==> src/rtl/utim64_irq_ctrl_pkg.sv <==
// Shared definitions for the utim64 interrupt collector: FSM encodings and
// default parameter values.
package utim64_irq_ctrl_pkg;

    typedef enum logic [1:0] {
        L_PARAM_IDLE = 2'h0,
        L_PARAM_REQ  = 2'h1,
        L_PARAM_GAP  = 2'h2
    } state_t;

    localparam int L_DEF_NUM_W       = 2;
    localparam int L_DEF_SYNC_STAGES = 2;

endpackage

==> src/rtl/utim64_irq_sync.sv <==
// One raw IRQ line: multi-flop synchroniser into iCLOCK, a history flop and
// a single-cycle rising-edge output.
module utim64_irq_sync
    import utim64_irq_ctrl_pkg::*;
#(
    parameter int P_SYNC_STAGES = L_DEF_SYNC_STAGES
) (
    input  logic iCLOCK,
    input  logic inRESET,
    input  logic iRAW,
    output logic oEDGE
);

    logic [P_SYNC_STAGES-1:0] r_sync;
    logic                     r_hist;

    // Shift the raw level through the synchroniser and remember the last output
    always_ff @(posedge iCLOCK) begin
        if (!inRESET) begin
            r_sync <= '0;
            r_hist <= 1'b0;
        end else begin
            r_sync <= {r_sync[P_SYNC_STAGES-2:0], iRAW};
            r_hist <= r_sync[P_SYNC_STAGES-1];
        end
    end

    assign oEDGE = r_sync[P_SYNC_STAGES-1] & ~r_hist;

endmodule

==> src/rtl/utim64_irq_ctrl.sv <==
// utim64 interrupt collector: synchronises comparator IRQs, latches edges as
// pending bits, masks, arbitrates and hands one interrupt number to the core.
module utim64_irq_ctrl
    import utim64_irq_ctrl_pkg::*;
#(
    parameter int P_NUM_W       = L_DEF_NUM_W,
    parameter int P_SYNC_STAGES = L_DEF_SYNC_STAGES,
    parameter int P_ROUND_ROBIN = 0,
    localparam int L_IRQ_N      = 2**P_NUM_W
) (
    input  logic               iCLOCK,
    input  logic               inRESET,
    input  logic [L_IRQ_N-1:0] iIRQ_RAW,
    input  logic               iMASK_WRITE,
    input  logic [L_IRQ_N-1:0] iMASK_DATA,
    input  logic               iCLEAR_WRITE,
    input  logic [L_IRQ_N-1:0] iCLEAR_DATA,
    output logic [L_IRQ_N-1:0] oMASK,
    output logic [L_IRQ_N-1:0] oPENDING,
    output logic               oIRQ_VALID,
    output logic [P_NUM_W-1:0] oIRQ_NUM,
    input  logic               iIRQ_ACK
);

    logic [L_IRQ_N-1:0] w_edge;
    logic [L_IRQ_N-1:0] w_pending_nxt;
    logic [L_IRQ_N-1:0] w_req;
    logic               w_ack_hit;

    logic [L_IRQ_N-1:0] r_mask;
    logic [L_IRQ_N-1:0] r_pending;
    state_t             r_state;
    logic               r_valid;
    logic [P_NUM_W-1:0] r_num;
    logic [P_NUM_W-1:0] r_ptr;

    state_t             w_state_nxt;
    logic               w_valid_nxt;
    logic [P_NUM_W-1:0] w_num_nxt;
    logic [P_NUM_W-1:0] w_ptr_nxt;

    // Descending scan so the last hit is the lowest index (fixed) or the
    // nearest index after the pointer (round-robin).
    function automatic logic [P_NUM_W-1:0] f_arbitrate(
        input logic [L_IRQ_N-1:0] req,
        input logic [P_NUM_W-1:0] ptr,
        input logic               rr
    );
        logic [P_NUM_W-1:0] win;
        logic [P_NUM_W-1:0] idx;
        win = '0;
        for (int k = L_IRQ_N; k >= 1; k--) begin
            idx = rr ? (ptr + P_NUM_W'(k)) : P_NUM_W'(k - 1);
            if (req[idx]) begin
                win = idx;
            end else begin
                win = win;
            end
        end
        return win;
    endfunction

    for (genvar g = 0; g < L_IRQ_N; g++) begin : g_sync
        utim64_irq_sync #(
            .P_SYNC_STAGES(P_SYNC_STAGES)
        ) u_sync (
            .iCLOCK (iCLOCK),
            .inRESET(inRESET),
            .iRAW   (iIRQ_RAW[g]),
            .oEDGE  (w_edge[g])
        );
    end

    assign w_ack_hit = (r_state == L_PARAM_REQ) & iIRQ_ACK;
    assign w_req     = r_pending & r_mask;

    // Pending bits: an edge always wins so a coincident ack/clear never loses it
    always_comb begin
        w_pending_nxt = r_pending;
        for (int i = 0; i < L_IRQ_N; i++) begin
            if (w_edge[i]) begin
                w_pending_nxt[i] = 1'b1;
            end else if (w_ack_hit && (r_num == P_NUM_W'(i))) begin
                w_pending_nxt[i] = 1'b0;
            end else if (iCLEAR_WRITE && iCLEAR_DATA[i]) begin
                w_pending_nxt[i] = 1'b0;
            end else begin
                w_pending_nxt[i] = r_pending[i];
            end
        end
    end

    // Mask and pending registers
    always_ff @(posedge iCLOCK) begin
        if (!inRESET) begin
            r_mask    <= '0;
            r_pending <= '0;
        end else begin
            r_pending <= w_pending_nxt;
            if (iMASK_WRITE) begin
                r_mask <= iMASK_DATA;
            end else begin
                r_mask <= r_mask;
            end
        end
    end

    // Request FSM next state; the granted number is frozen until acked
    always_comb begin
        w_state_nxt = r_state;
        w_valid_nxt = r_valid;
        w_num_nxt   = r_num;
        w_ptr_nxt   = r_ptr;
        case (r_state)
            L_PARAM_IDLE: begin
                if (w_req != '0) begin
                    w_num_nxt   = f_arbitrate(w_req, r_ptr, (P_ROUND_ROBIN != 0));
                    w_valid_nxt = 1'b1;
                    w_state_nxt = L_PARAM_REQ;
                end else begin
                    w_valid_nxt = 1'b0;
                end
            end
            L_PARAM_REQ: begin
                if (iIRQ_ACK) begin
                    w_valid_nxt = 1'b0;
                    w_ptr_nxt   = r_num;
                    w_state_nxt = L_PARAM_GAP;
                end else begin
                    w_valid_nxt = 1'b1;
                end
            end
            L_PARAM_GAP: begin
                w_valid_nxt = 1'b0;
                w_state_nxt = L_PARAM_IDLE;
            end
            default: begin
                w_valid_nxt = 1'b0;
                w_state_nxt = L_PARAM_IDLE;
            end
        endcase
    end

    // FSM state and registered request outputs
    always_ff @(posedge iCLOCK) begin
        if (!inRESET) begin
            r_state <= L_PARAM_IDLE;
            r_valid <= 1'b0;
            r_num   <= '0;
            r_ptr   <= '0;
        end else begin
            r_state <= w_state_nxt;
            r_valid <= w_valid_nxt;
            r_num   <= w_num_nxt;
            r_ptr   <= w_ptr_nxt;
        end
    end

    assign oMASK      = r_mask;
    assign oPENDING   = r_pending;
    assign oIRQ_VALID = r_valid;
    assign oIRQ_NUM   = r_num;

endmodule

==> config.mk <==
export PLATFORM = asap7
export DESIGN_NAME = utim64_irq_ctrl
export DESIGN_NICKNAME = d
export VERILOG_FILES = /design/src/rtl/utim64_irq_ctrl_pkg.sv /design/src/rtl/utim64_irq_sync.sv /design/src/rtl/utim64_irq_ctrl.sv
export SDC_FILE = /design/constraint.sdc
export NUM_CORES = 1
export LEC_CHECK = 0
export ABC_AREA = 0
export ABC_CLOCK_PERIOD_IN_PS = 550
export BUFFER_PORTS_ARGS = -buffer_cell BUFx4_ASAP7_75t_R
export CORE_ASPECT_RATIO = 1.2
export CORE_MARGIN = 2
export CORE_UTILIZATION = 49
export CORNER = WC
export CTS_CLUSTER_DIAMETER = 30
export CTS_CLUSTER_SIZE = 30
export DETAILED_ROUTE_END_ITERATION = 8
export PLACE_DENSITY_LB_ADDON = 0.05
export SETUP_SLACK_MARGIN = 5.0
export SYNTH_ARGS = -nofsm -noshare
export SYNTH_HDL_FRONTEND = slang
export SYNTH_SLANG_ARGS = --single-unit
==> constraint.sdc <==
# times in ps, capacitances in fF
create_clock -name iCLOCK -period 550 [get_ports iCLOCK]
set_input_delay 55 -clock iCLOCK [delete_from_list [all_inputs] [get_ports iCLOCK]]
set_output_delay 55 -clock iCLOCK [all_outputs]
set_load 5 [all_outputs]
After elaboration in Yosys (flattened, before gate mapping) --
Index checks and enable logic that the tools add are counted.
Word-level totals: flip-flop bits (word level) 25, bits of input ports 17
Cells by class: equal/unequal tests 6, multiplexer cells 22, bitwise logic cells 10, reductions and logical operators 17
Operator list (count):
- $mux 1 | 14
- $mux 2 | 6
- $reduce_bool 3->1 | 4
- $logic_and 1x1->1 | 8
- $and 1x1->1 | 5
- $and 4x4->4 | 1
- $eq 2x1->1 const B | 2
- $eq 2x2->1 const B | 2
- $logic_not 2->1 | 2
- $ne 2x2->1 const B | 2
- $not 1->1 | 4
- $pmux 2 s2 | 1
- $reduce_and 2->1 | 2
- $reduce_bool 4->1 | 1
- $pmux 1 s2 | 1

Logic depth before layout (Yosys ltp) --
Gate-level depths: netlist of the first run.
depth after elaboration 5, gate-level depth with buffers 5, gate-level depth less buffers 4

Hierarchy --
Synthesis of the first run repeated with hierarchy kept, for this count alone.
Unflattened totals: cells, all modules 110, area total of the unflattened synthesis 15.440 um^2
By module, submodules not included:
- utim64_irq_ctrl | times used 1, cells an instance 74, area an instance 9.200 um^2, seq. area each 3.791 um^2
- utim64_irq_sync | times used 4, cells an instance 9, area an instance 1.560 um^2, seq. area each 0.875 um^2

Least setup slack after synthesis of the first run --
No wires, ideal clock.
path kind register -> register, from register r_state[1], to register r_pending[1] (netlist: oPENDING[1]), setup time 8.2 ps, arrival 276.3 ps, required time 541.8 ps, path slack 265.5 ps, cell stages (with the launch flop) 6, clock period less this slack 284.5 ps, cells stage by stage DFFHQNx1 > INVx1 > OR3x1 > OR3x1 > AO32x1 > BUFx3
Between the ends: cells in the longest elaborated chain, start to end 5, elaborated cells between the ends (all ways) 6, those cells by class 1 x eq/ne; 2 x mux; 1 x bitwise; 2 x reduce/logical
RTL lines:
- start, declared | RTL line utim64_irq_ctrl.sv:32 | state_t r_state;
- start signal, assigned | RTL line utim64_irq_ctrl.sv:152 | r_state <= w_state_nxt;
- $eq 2x1->1 (*)
- $and 1x1->1 (*) | RTL line utim64_irq_ctrl.sv:74 | assign w_ack_hit = (r_state == L_PARAM_REQ) & iIRQ_ACK;
- $logic_and 1x1->1 (*) | RTL line utim64_irq_ctrl.sv:83 | end else if (w_ack_hit && (r_num == P_NUM_W'(i))) begin
- $mux 1 | RTL line utim64_irq_ctrl.sv:83
- $mux 1 | RTL line utim64_irq_ctrl.sv:81 | if (w_edge[i]) begin
- end signal, assigned | RTL line utim64_irq_ctrl.sv:99 | r_pending <= w_pending_nxt;
- end, declared | RTL line utim64_irq_ctrl.sv:31 | logic [L_IRQ_N-1:0] r_pending;
Every way passes the cells marked *; elsewhere a longest branch is shown, timed or not. A chain may end at the register's enable or synchronous reset.

Final worst setup path of the first run --
from register r_num[1] (netlist: oIRQ_NUM[1]), to output port oIRQ_NUM[1]
RTL lines:
- start, declared | RTL line utim64_irq_ctrl.sv:34 | logic [P_NUM_W-1:0] r_num;
- start signal, assigned | RTL line utim64_irq_ctrl.sv:154 | r_num <= w_num_nxt;
- end, declared | RTL line utim64_irq_ctrl.sv:21 | output logic [P_NUM_W-1:0] oIRQ_NUM,
No word-level cell between the ends.

==> results.toml, run 1 <==
[worst_setup_path]
required_ps = 495
cp_max_fo = 5
crit_family = "flip-flops"
cp_data_arrival_time_ps = 267
path_buf_inv = 2
cp_slowest_cell = "DFFHQNx1"
cp-start-kind = "flop"
path_cells = "INVx1 > BUFx4"
crit_path_end_kind = "primary output"
worst-setup-path-type = "reg -> out"
critPathMaxStageDelay_ps = 113

[clock_network]
cts_max_level = 1
cts_tree = "built"
cts.sinks = 25
root_buffer = "BUFx2"
hold_buffers = 0
clkSlewWorstSetupHoldPaths_ps = 61
ctsResizeCount = 0
clk_latency_ps = 72
cts_setup_buffers = 0
clock_path_buffers = 2
numCtsBuffers = 3

[synth]
ys_warn_count = 1
mappedNetlistArea_um2 = 14.4
synth_cell_types = 19
ys.flop_type = "DFFHQNx1"
ys_ff_latch = 25
synthesis.nets = 127
async_flop_share_pct = 0
ys_seq_area_share_pct = 50.5
syn_area_per_cell_um2 = 0.131
syn_inst = 110

[layout]
diodes = 0
final_cell_mix = "27 x BUFx4, 25 x DFFHQNx1, 24 x INVx1"
final_common_cell = "BUFx4"
area_growth_pct = 23.2
drive_above_1_share_pct = 38.8
nFillCells = 166
final_cells = 171
finalNetCount = 147

[timing]
min_period_over_period_pct = 58.5
finalClockSkew_ps = 7.47
max_freq_ghz = 3.11
tns_ps = 0
finalSetupViolCount = 0
hold_violations = 0
rsz0062_at_grt = "no"
slew_violations = 0
layout_min_cycle_time_ps = 322
max_slew_margin_pct = 55.9
worst_slew_pin_slew_ps = 141

[die]
die_h_um = 9.95
dieArea_um2 = 89.1
start_util_pct = 52.4
io_pins = 28
die_w_um = 8.96
rows = 21
core-area_um2 = 27.6

[routing]
firstDrtPassIters = 4
drc = 0
drtIter0Drc = 24
antenna_left = 0
drt_wl_total_um = 246
post_drt_wl_per_cell_um = 1.44
vias_per_cell = 5.17
vias = 884

[run_status]
status = "finished clean"

[global_route]
grt_usage_pct = 3.48
grt_pass1_vias = 878
grt_first_pass_wirelength_um = 400
grt_start_max_net_pins = 23
grt-ovfl-total = 0

[place]
place_congestion = 0.493
dp.cells = 167
numPortBuffers = 27
dp_hpwl_um = 208

[hold_path]
hold_path_class = "in -> reg"

[run]
cap_violations = 0

[power]
leakage_nw = 220
power_density_nw_per_um2 = 4160
peakVddDrop_uv = 1840
state kept, by name (all words and copies together), names as in the netlist:
name,count
g_sync.u_sync.r_hist,4
r_state,2
oPENDING,4
oIRQ_NUM,2
g_sync.u_sync.r_sync,8
oMASK,4
oIRQ_VALID,1
cell type report:
cell class / count / area (um2) / area share, %
sequential: 25 / 7.29 / 40.9
multi-input combinational: 49 / 5.19 / 29.2
timing repair buffer: 27 / 2.76 / 15.5
tap: 42 / 1.22 / 6.88
inverter: 24 / 1.05 / 5.90
clock buffer: 4 / 0.292 / 1.64
cell families after synthesis:
| family | share of synthesized area, % |
|---|---|
| buffers and inverters | 13.6 |
| AND/OR/NAND/NOR | 15.9 |
| flip-flops | 50.5 |
| AO/OA/AOI/OAI | 20.0 |
cell usage after synthesis (all sizes together), types with 4 or more instances:
| library cell | instances | share of area [%] |
|---|---|---|
| DFFHQN | 25 | 50 |
| INV | 24 | 7.3 |
| BUF | 12 | 6.4 |
| AND2 | 8 | 4.8 |
| OA211 | 6 | 4.8 |
| AO32 | 5 | 4.0 |
| NAND2 | 5 | 3.0 |
| NOR2 | 5 | 3.0 |
| AOI211 | 4 | 4.8 |
| OR3 | 4 | 2.4 |
final timing paths:
kind / endpoint / from / cells past startpoint / slack (ps)
worst max register to register: oPENDING[2] / r_state[1] / 4 / 269
worst min register to register: g_sync[1].u_sync.r_sync[1] / g_sync[1].u_sync.r_sync[0] / 1 / 69
worst max-delay path: oIRQ_NUM[1] / oIRQ_NUM[1] / 2 / 228
worst min-delay path: g_sync[0].u_sync.r_sync[0] / iIRQ_RAW[0] / 2 / 14
report_power, final:
part / internal, mW / switching (mW)
Combinational: 0.00581 / 0.00545
Sequential: 0.0441 / 0.00114
Clock: 0.00579 / 0.0115
Total: 0.0557 / 0.0181
stage by stage:
stage / hold WS [ps] / setup WS (ps) / area (um2) / total power, mW / util, %
3_5_place_dp: 73.1 / 256 / 17.5 / 0.0586 / 63.5
3_3_place_gp: 72.0 / 261 / 17.5 / 0.0584 / 63.5
6_report: 14.0 / 228 / 17.8 / 0.0740 / 64.6
5_1_grt: 9.03 / 217 / 17.8 / 0.0761 / 64.6
2_1_floorplan: 64.6 / 266 / 14.4 / 0.0547 / -
4_1_cts: 13.9 / 227 / 17.8 / 0.0744 / 64.6
metal layers:
layer / GRT usage [%] / vias to the layer above / wire, um
M5: 1.47 / 0 / 12
M4: 1.82 / 15 / 23
M1: - / 385 / -
M3: 6.78 / 44 / 116
M7: 0 / - / 0
M6: 0 / 0 / 0
M2: 6.96 / 440 / 94
Power figures use the tool's default switching activity.
==> run 2: changes to the inputs <==
ABC_CLOCK_PERIOD_IN_PS = 330   (was 550)
clock period = 330 ps   (was 550 ps; I/O delays follow)
==> run 2 against run 1 <==
  * Utilization rose by 2.9 points
  * Critical path depth unchanged
  * Critical path type unchanged
  * Largest power group unchanged
  * Setup slack got worse by 200 ps
==> results.toml, run 2 (synthesis gave the netlist of run 1 again) <==
[routing]
drtIter0Drc = 21
drt_wl_total_um = 254
antenna_left = 0
vias_per_cell = 5.31
firstDrtPassIters = 2
post_drt_wl_per_cell_um = 1.41
vias = 955
drc = 0

[layout]
final_cell_mix = "27 x BUFx4, 25 x DFFHQNx1, 24 x INVx1"
largest_register_ffs = 8
diodes = 0
final_common_cell = "BUFx4"
ff_latch_area_um2 = 7.29
area_growth_pct = 28.7
multi_input_area_um2 = 5.19
nFillCells = 159
finalNetCount = 156
top_register = "g_sync.u_sync.r_sync"
drive_above_1_share_pct = 42.8

[clock_network]
numCtsBuffers = 3
root_buffer = "BUFx2"
cts.sinks = 25
clkSlewWorstSetupHoldPaths_ps = 61
cts_tree = "built"
clock_path_buffers = 2
clk_latency_ps = 74
cts_max_level = 1

[die]
dieArea_um2 = 89.1
start_util_pct = 52.4
die_h_um = 9.95
rows = 21
die_w_um = 8.96
io_pins = 28
core-area_um2 = 27.6

[power]
clockPowerShare_pct = 28.2
p_int_mw = 0.102
power_density_nw_per_um2 = 7180
leakage_nw = 232
switching_share_pct = 23.7
switching_power_mw = 0.0317
p_comb_share_pct = 15.2
seq_power_share_pct = 56.5
peakVddDrop_uv = 3390

[timing]
max_slew_margin_pct = 54.9
fin_ws_ps = 26.3
finalClockSkew_ps = 7.28
layout_min_cycle_time_ps = 304
worst_slew_pin_slew_ps = 144
tns_ps = 0
finalSetupViolCount = 0
slew_violations = 0
min_period_over_period_pct = 92.0
rsz0062_at_grt = "no"
hold_slack_ps = 8.28
hold_violations = 0
max_freq_ghz = 3.29

[run]
cap_violations = 0

[place]
place_congestion = 0.477
dp_hpwl_um = 202
post-place-ws_ps = 57.2
numPortBuffers = 27

[worst_setup_path]
worst-setup-path-type = "reg -> out"
crit_path_end_kind = "primary output"
cp_max_fo = 4
reg2reg_slack_ps = 49
rr_endpoint = "oIRQ_NUM[0]"
cp_data_arrival_time_ps = 271
required_ps = 297
cp-start-kind = "flop"
rr_worst_depth = 4
r2r-start = "oPENDING[2]"

[global_route]
grt_usage_pct = 3.59
grt_pass1_vias = 921
grt_first_pass_wirelength_um = 408
grt_start_max_net_pins = 22
grt-ovfl-total = 0

[run_status]
status = "finished clean"

[hold_path]
worstHoldStart = "iCLEAR_DATA[0]"
min_to = "oPENDING[0]"
hold_path_class = "in -> reg"
hold_depth = 3
[run 2: repair_timing]
action / CTS / global route
hold buffers: 4 / 3
setup buffers: 0 / 1
setup endpoints to repair: 0 / 1
endpoints found under the hold margin: 4 / 3
gates resized for setup: 0 / 0
[run 2: metal layers]
metal / wire length (um) / global-route usage (%) / up-vias
M1: - / - / 403
M2: 93 / 6.90 / 502
M3: 113 / 6.41 / 35
M4: 27 / 2.10 / 15
M5: 19 / 2.38 / 0
M6: 0 / 0 / 0
M7: 0 / 0 / -
[run 2: how the worst max path moves through the flow]
stage | slack (ps) | from | to | depth (start not counted)
3_5_place_dp | 57 | oPENDING[2] | oIRQ_NUM[0] | 4
4_1_cts | 19 | oIRQ_NUM[1] | oIRQ_NUM[1] | 2
3_3_place_gp | 61 | oPENDING[2] | oIRQ_NUM[0] | 4
2_1_floorplan | 46 | r_state[1] | oPENDING[1] | 5
6_report | 26 | oIRQ_NUM[0] | oIRQ_NUM[0] | 2
5_1_grt | 14 | oIRQ_NUM[0] | oIRQ_NUM[0] | 2
[run 2: worst max-delay path: stages, from the launching register on]
cell and delay [ps]:
DFFHQNx1 108, INVx1 36, BUFx4 53
[run 2: power groups by stage]
stage | Combinational, mW | Sequential [mW] | Clock [mW]
after floorplan | 0.0130 | 0.0781 | 0
after global placement | 0.0192 | 0.0784 | 0
after detailed placement | 0.0192 | 0.0784 | 0
after CTS | 0.0199 | 0.0756 | 0.0386
after global routing | 0.0213 | 0.0758 | 0.0407
final | 0.0203 | 0.0755 | 0.0377
[run 2: through the flow]
stage / utilization [%] / total power, mW / std cells / area, um2
after global routing: 67.5 / 0.138 / 180 / 18.6
final: 67.5 / 0.133 / 180 / 18.6
after detailed placement: 63.8 / 0.0976 / 168 / 17.6
after global placement: 63.8 / 0.0976 / 168 / 17.6
after CTS: 66.4 / 0.134 / 176 / 18.3
after floorplan: - / 0.0911 / 110 / 14.4
[run 2: area by class of cell]
| type | instances | share of cell area, % |
|---|---|---|
| Tap cell | 42 | 6.59 |
| Clock buffer | 4 | 2.27 |
| Sequential cell | 25 | 39.2 |
| Inverter | 24 | 5.65 |
| Multi-Input combinational cell | 49 | 27.9 |
| Timing Repair Buffer | 36 | 18.4 |
==> run 3: changes to the inputs <==
SYNTH_HIERARCHICAL = 1   (was unset)
SYNTH_MINIMUM_KEEP_SIZE = 0   (was unset)
==> run 3 against run 2 <==
  * Non-clock buffer count is 2 lower
  * Cell count is 2.8% higher
  * Critical path depth is 1 higher
  * Sequential share of layout area is 2.3 points lower
  * Register-to-register slack worse by 13 ps
  * Flip-flop and latch count stayed put
  * Critical endpoint is now oPENDING[0]
  * Total power is 5.0% lower
  * Die area is 3.9% higher
  * Synthesized cell count stayed put
  * Routed wire length is 3.9% lower
  * Critical path type unchanged
  * Sequential power hardly changed
  * First-iteration DRC count is 19% lower
==> results.toml, run 3 <==
[run_status]
status = "finished clean"

[worst_setup_path]
crit_path_end_kind = "primary output"
cp-start-kind = "flop"
worst-setup-path-type = "reg -> out"
cp_max_fo = 3
required_ps = 297
rr_worst_depth = 4
cp_data_arrival_time_ps = 273

[layout]
top_register = "g_sync.u_sync/r_sync"
postLayoutCellArea_um2 = 19.8
drive_above_1_share_pct = 53.9
final_common_cell = "BUFx4"
final_cell_mix = "27 x BUFx4, 25 x DFFHQNx1, 19 x INVx1"
largest_register_ffs = 8
diodes = 0
finalNetCount = 159
final_cells = 185
area_growth_pct = 28.0

[timing]
finalSetupViolCount = 0
max_slew_margin_pct = 71.3
finalClockSkew_ps = 6.98
hold_violations = 0
min_period_over_period_pct = 92.7
worst_slew_pin_slew_ps = 91.9
slew_violations = 0
layout_min_cycle_time_ps = 306
max_freq_ghz = 3.27
tns_ps = 0
rsz0062_at_grt = "no"
hold_slack_ps = 13.9

[die]
rows = 22
start_util_pct = 51.8
die_h_um = 10.1
die_w_um = 9.12
dieArea_um2 = 92.6
core-area_um2 = 29.8
io_pins = 28

[synth]
synth.most_common_cell = "DFFHQNx1"
yosysTopAreaCellShare_pct = 47.2
async_flop_share_pct = 0
syn_inst = 110
synth_area_leaders = "DFFHQNx1 47%, AND2x4 15%, INVx1 5.4%"
mappedNetlistArea_um2 = 15.4
ys_warn_count = 36
syn_area_per_cell_um2 = 0.140
synth_common_cells = "25 x DFFHQNx1, 19 x INVx1, 16 x AND2x4"
yosys.area.top_type = "DFFHQNx1"
synth_cell_types = 17
ys_seq_area_share_pct = 47.2
ys.flop_type = "DFFHQNx1"
synthesis.nets = 127
ys_ff_latch = 25

[clock_network]
numCtsBuffers = 3
cts.sinks = 25
hold_buffers = 5
cts_tree = "built"
root_buffer = "BUFx2"
cts_setup_buffers = 0
clock_path_buffers = 2
ctsResizeCount = 0
cts_max_level = 1
clkSlewWorstSetupHoldPaths_ps = 61
clk_latency_ps = 71

[place]
numPortBuffers = 27
dp.cells = 176
placed_area_um2 = 19.1
dp_hpwl_um = 206
place_congestion = 0.474

[power]
leakage_nw = 275
power_density_nw_per_um2 = 6420
peakVddDrop_uv = 3500

[global_route]
grt-ovfl-total = 0
grt_pass1_vias = 945
grt_start_max_net_pins = 26
grt_first_pass_wirelength_um = 406
grt_usage_pct = 3.38

[hold_path]
hold_path_class = "in -> reg"
hold_depth = 3

[routing]
drt_wl_total_um = 244
antenna_left = 0
drc = 0
drtIter0Drc = 17
firstDrtPassIters = 2
vias = 949
vias_per_cell = 5.13
post_drt_wl_per_cell_um = 1.32

[run]
cap_violations = 0
[run 3: cell count changes after synthesis, moves of 4 or more]
cell,before,now
INVx2,0,7
AO32x1,5,1
AND2x2,8,0
OR3x1,4,0
OA21x2,2,7
AND2x4,0,16
INVx1,24,19
[run 3: final cells by class]
class | instances | area [um2]
well taps | 44 | 1.28
fillers | 162 | 10.1
repair buffers | 34 | 3.27
multi-input cells | 52 | 6.39
inverters | 26 | 1.24
clock buffers | 4 | 0.292
flip-flops and latches | 25 | 7.29
[run 3: cells by family after synthesis]
logic type,Yosys count,synth area share [%]
simple gates,31,24.3
flops,25,47.2
buf+inv,33,11.4
compound gates,21,17.1
[run 3: final timing paths]
kind,start,endpoint,slack (ps)
setup / recovery,oPENDING[0],oPENDING[0],24
hold / removal,iCLEAR_DATA[1],oPENDING[1],14
setup reg to reg,oPENDING[1],oIRQ_NUM[0],36
hold reg to reg,g_sync[3].u_sync/r_sync[0],g_sync[3].u_sync/r_sync[1],91
[run 3: per-layer routing]
metal,vias to the layer above,GRT usage (%),wire length [um]
M1,409,-,-
M6,0,0,0
M3,47,6.88,115
M7,-,0,0
M2,471,6.17,94
M4,22,1.84,18
M5,0,1.62,16
[run 3: critical path, cell delays in order (launching register included)]
cell	delay, ps
DFFHQNx1	101
BUFx2	45
INVx1	14
BUFx4	41
[run 3: report_power, final]
| part | internal (mW) | switching [mW] |
|---|---|---|
| clock | 0.00964 | 0.0194 |
| sequential | 0.0734 | 0.00220 |
| combinational | 0.0123 | 0.00958 |
| total | 0.0953 | 0.0311 |
[run 3: stage by stage]
| stage | worst slack [ps] | power, mW | util (%) |
|---|---|---|---|
| finish | 24.2 | 0.127 | 66.2 |
| global route | 13.8 | 0.131 | 66.2 |
| CTS | 20.3 | 0.128 | 66.2 |
| detailed placement | 44.5 | 0.100 | 64.0 |
| global placement | 48.0 | 0.100 | 64.0 |
| floorplan | 47.8 | 0.0920 | - |
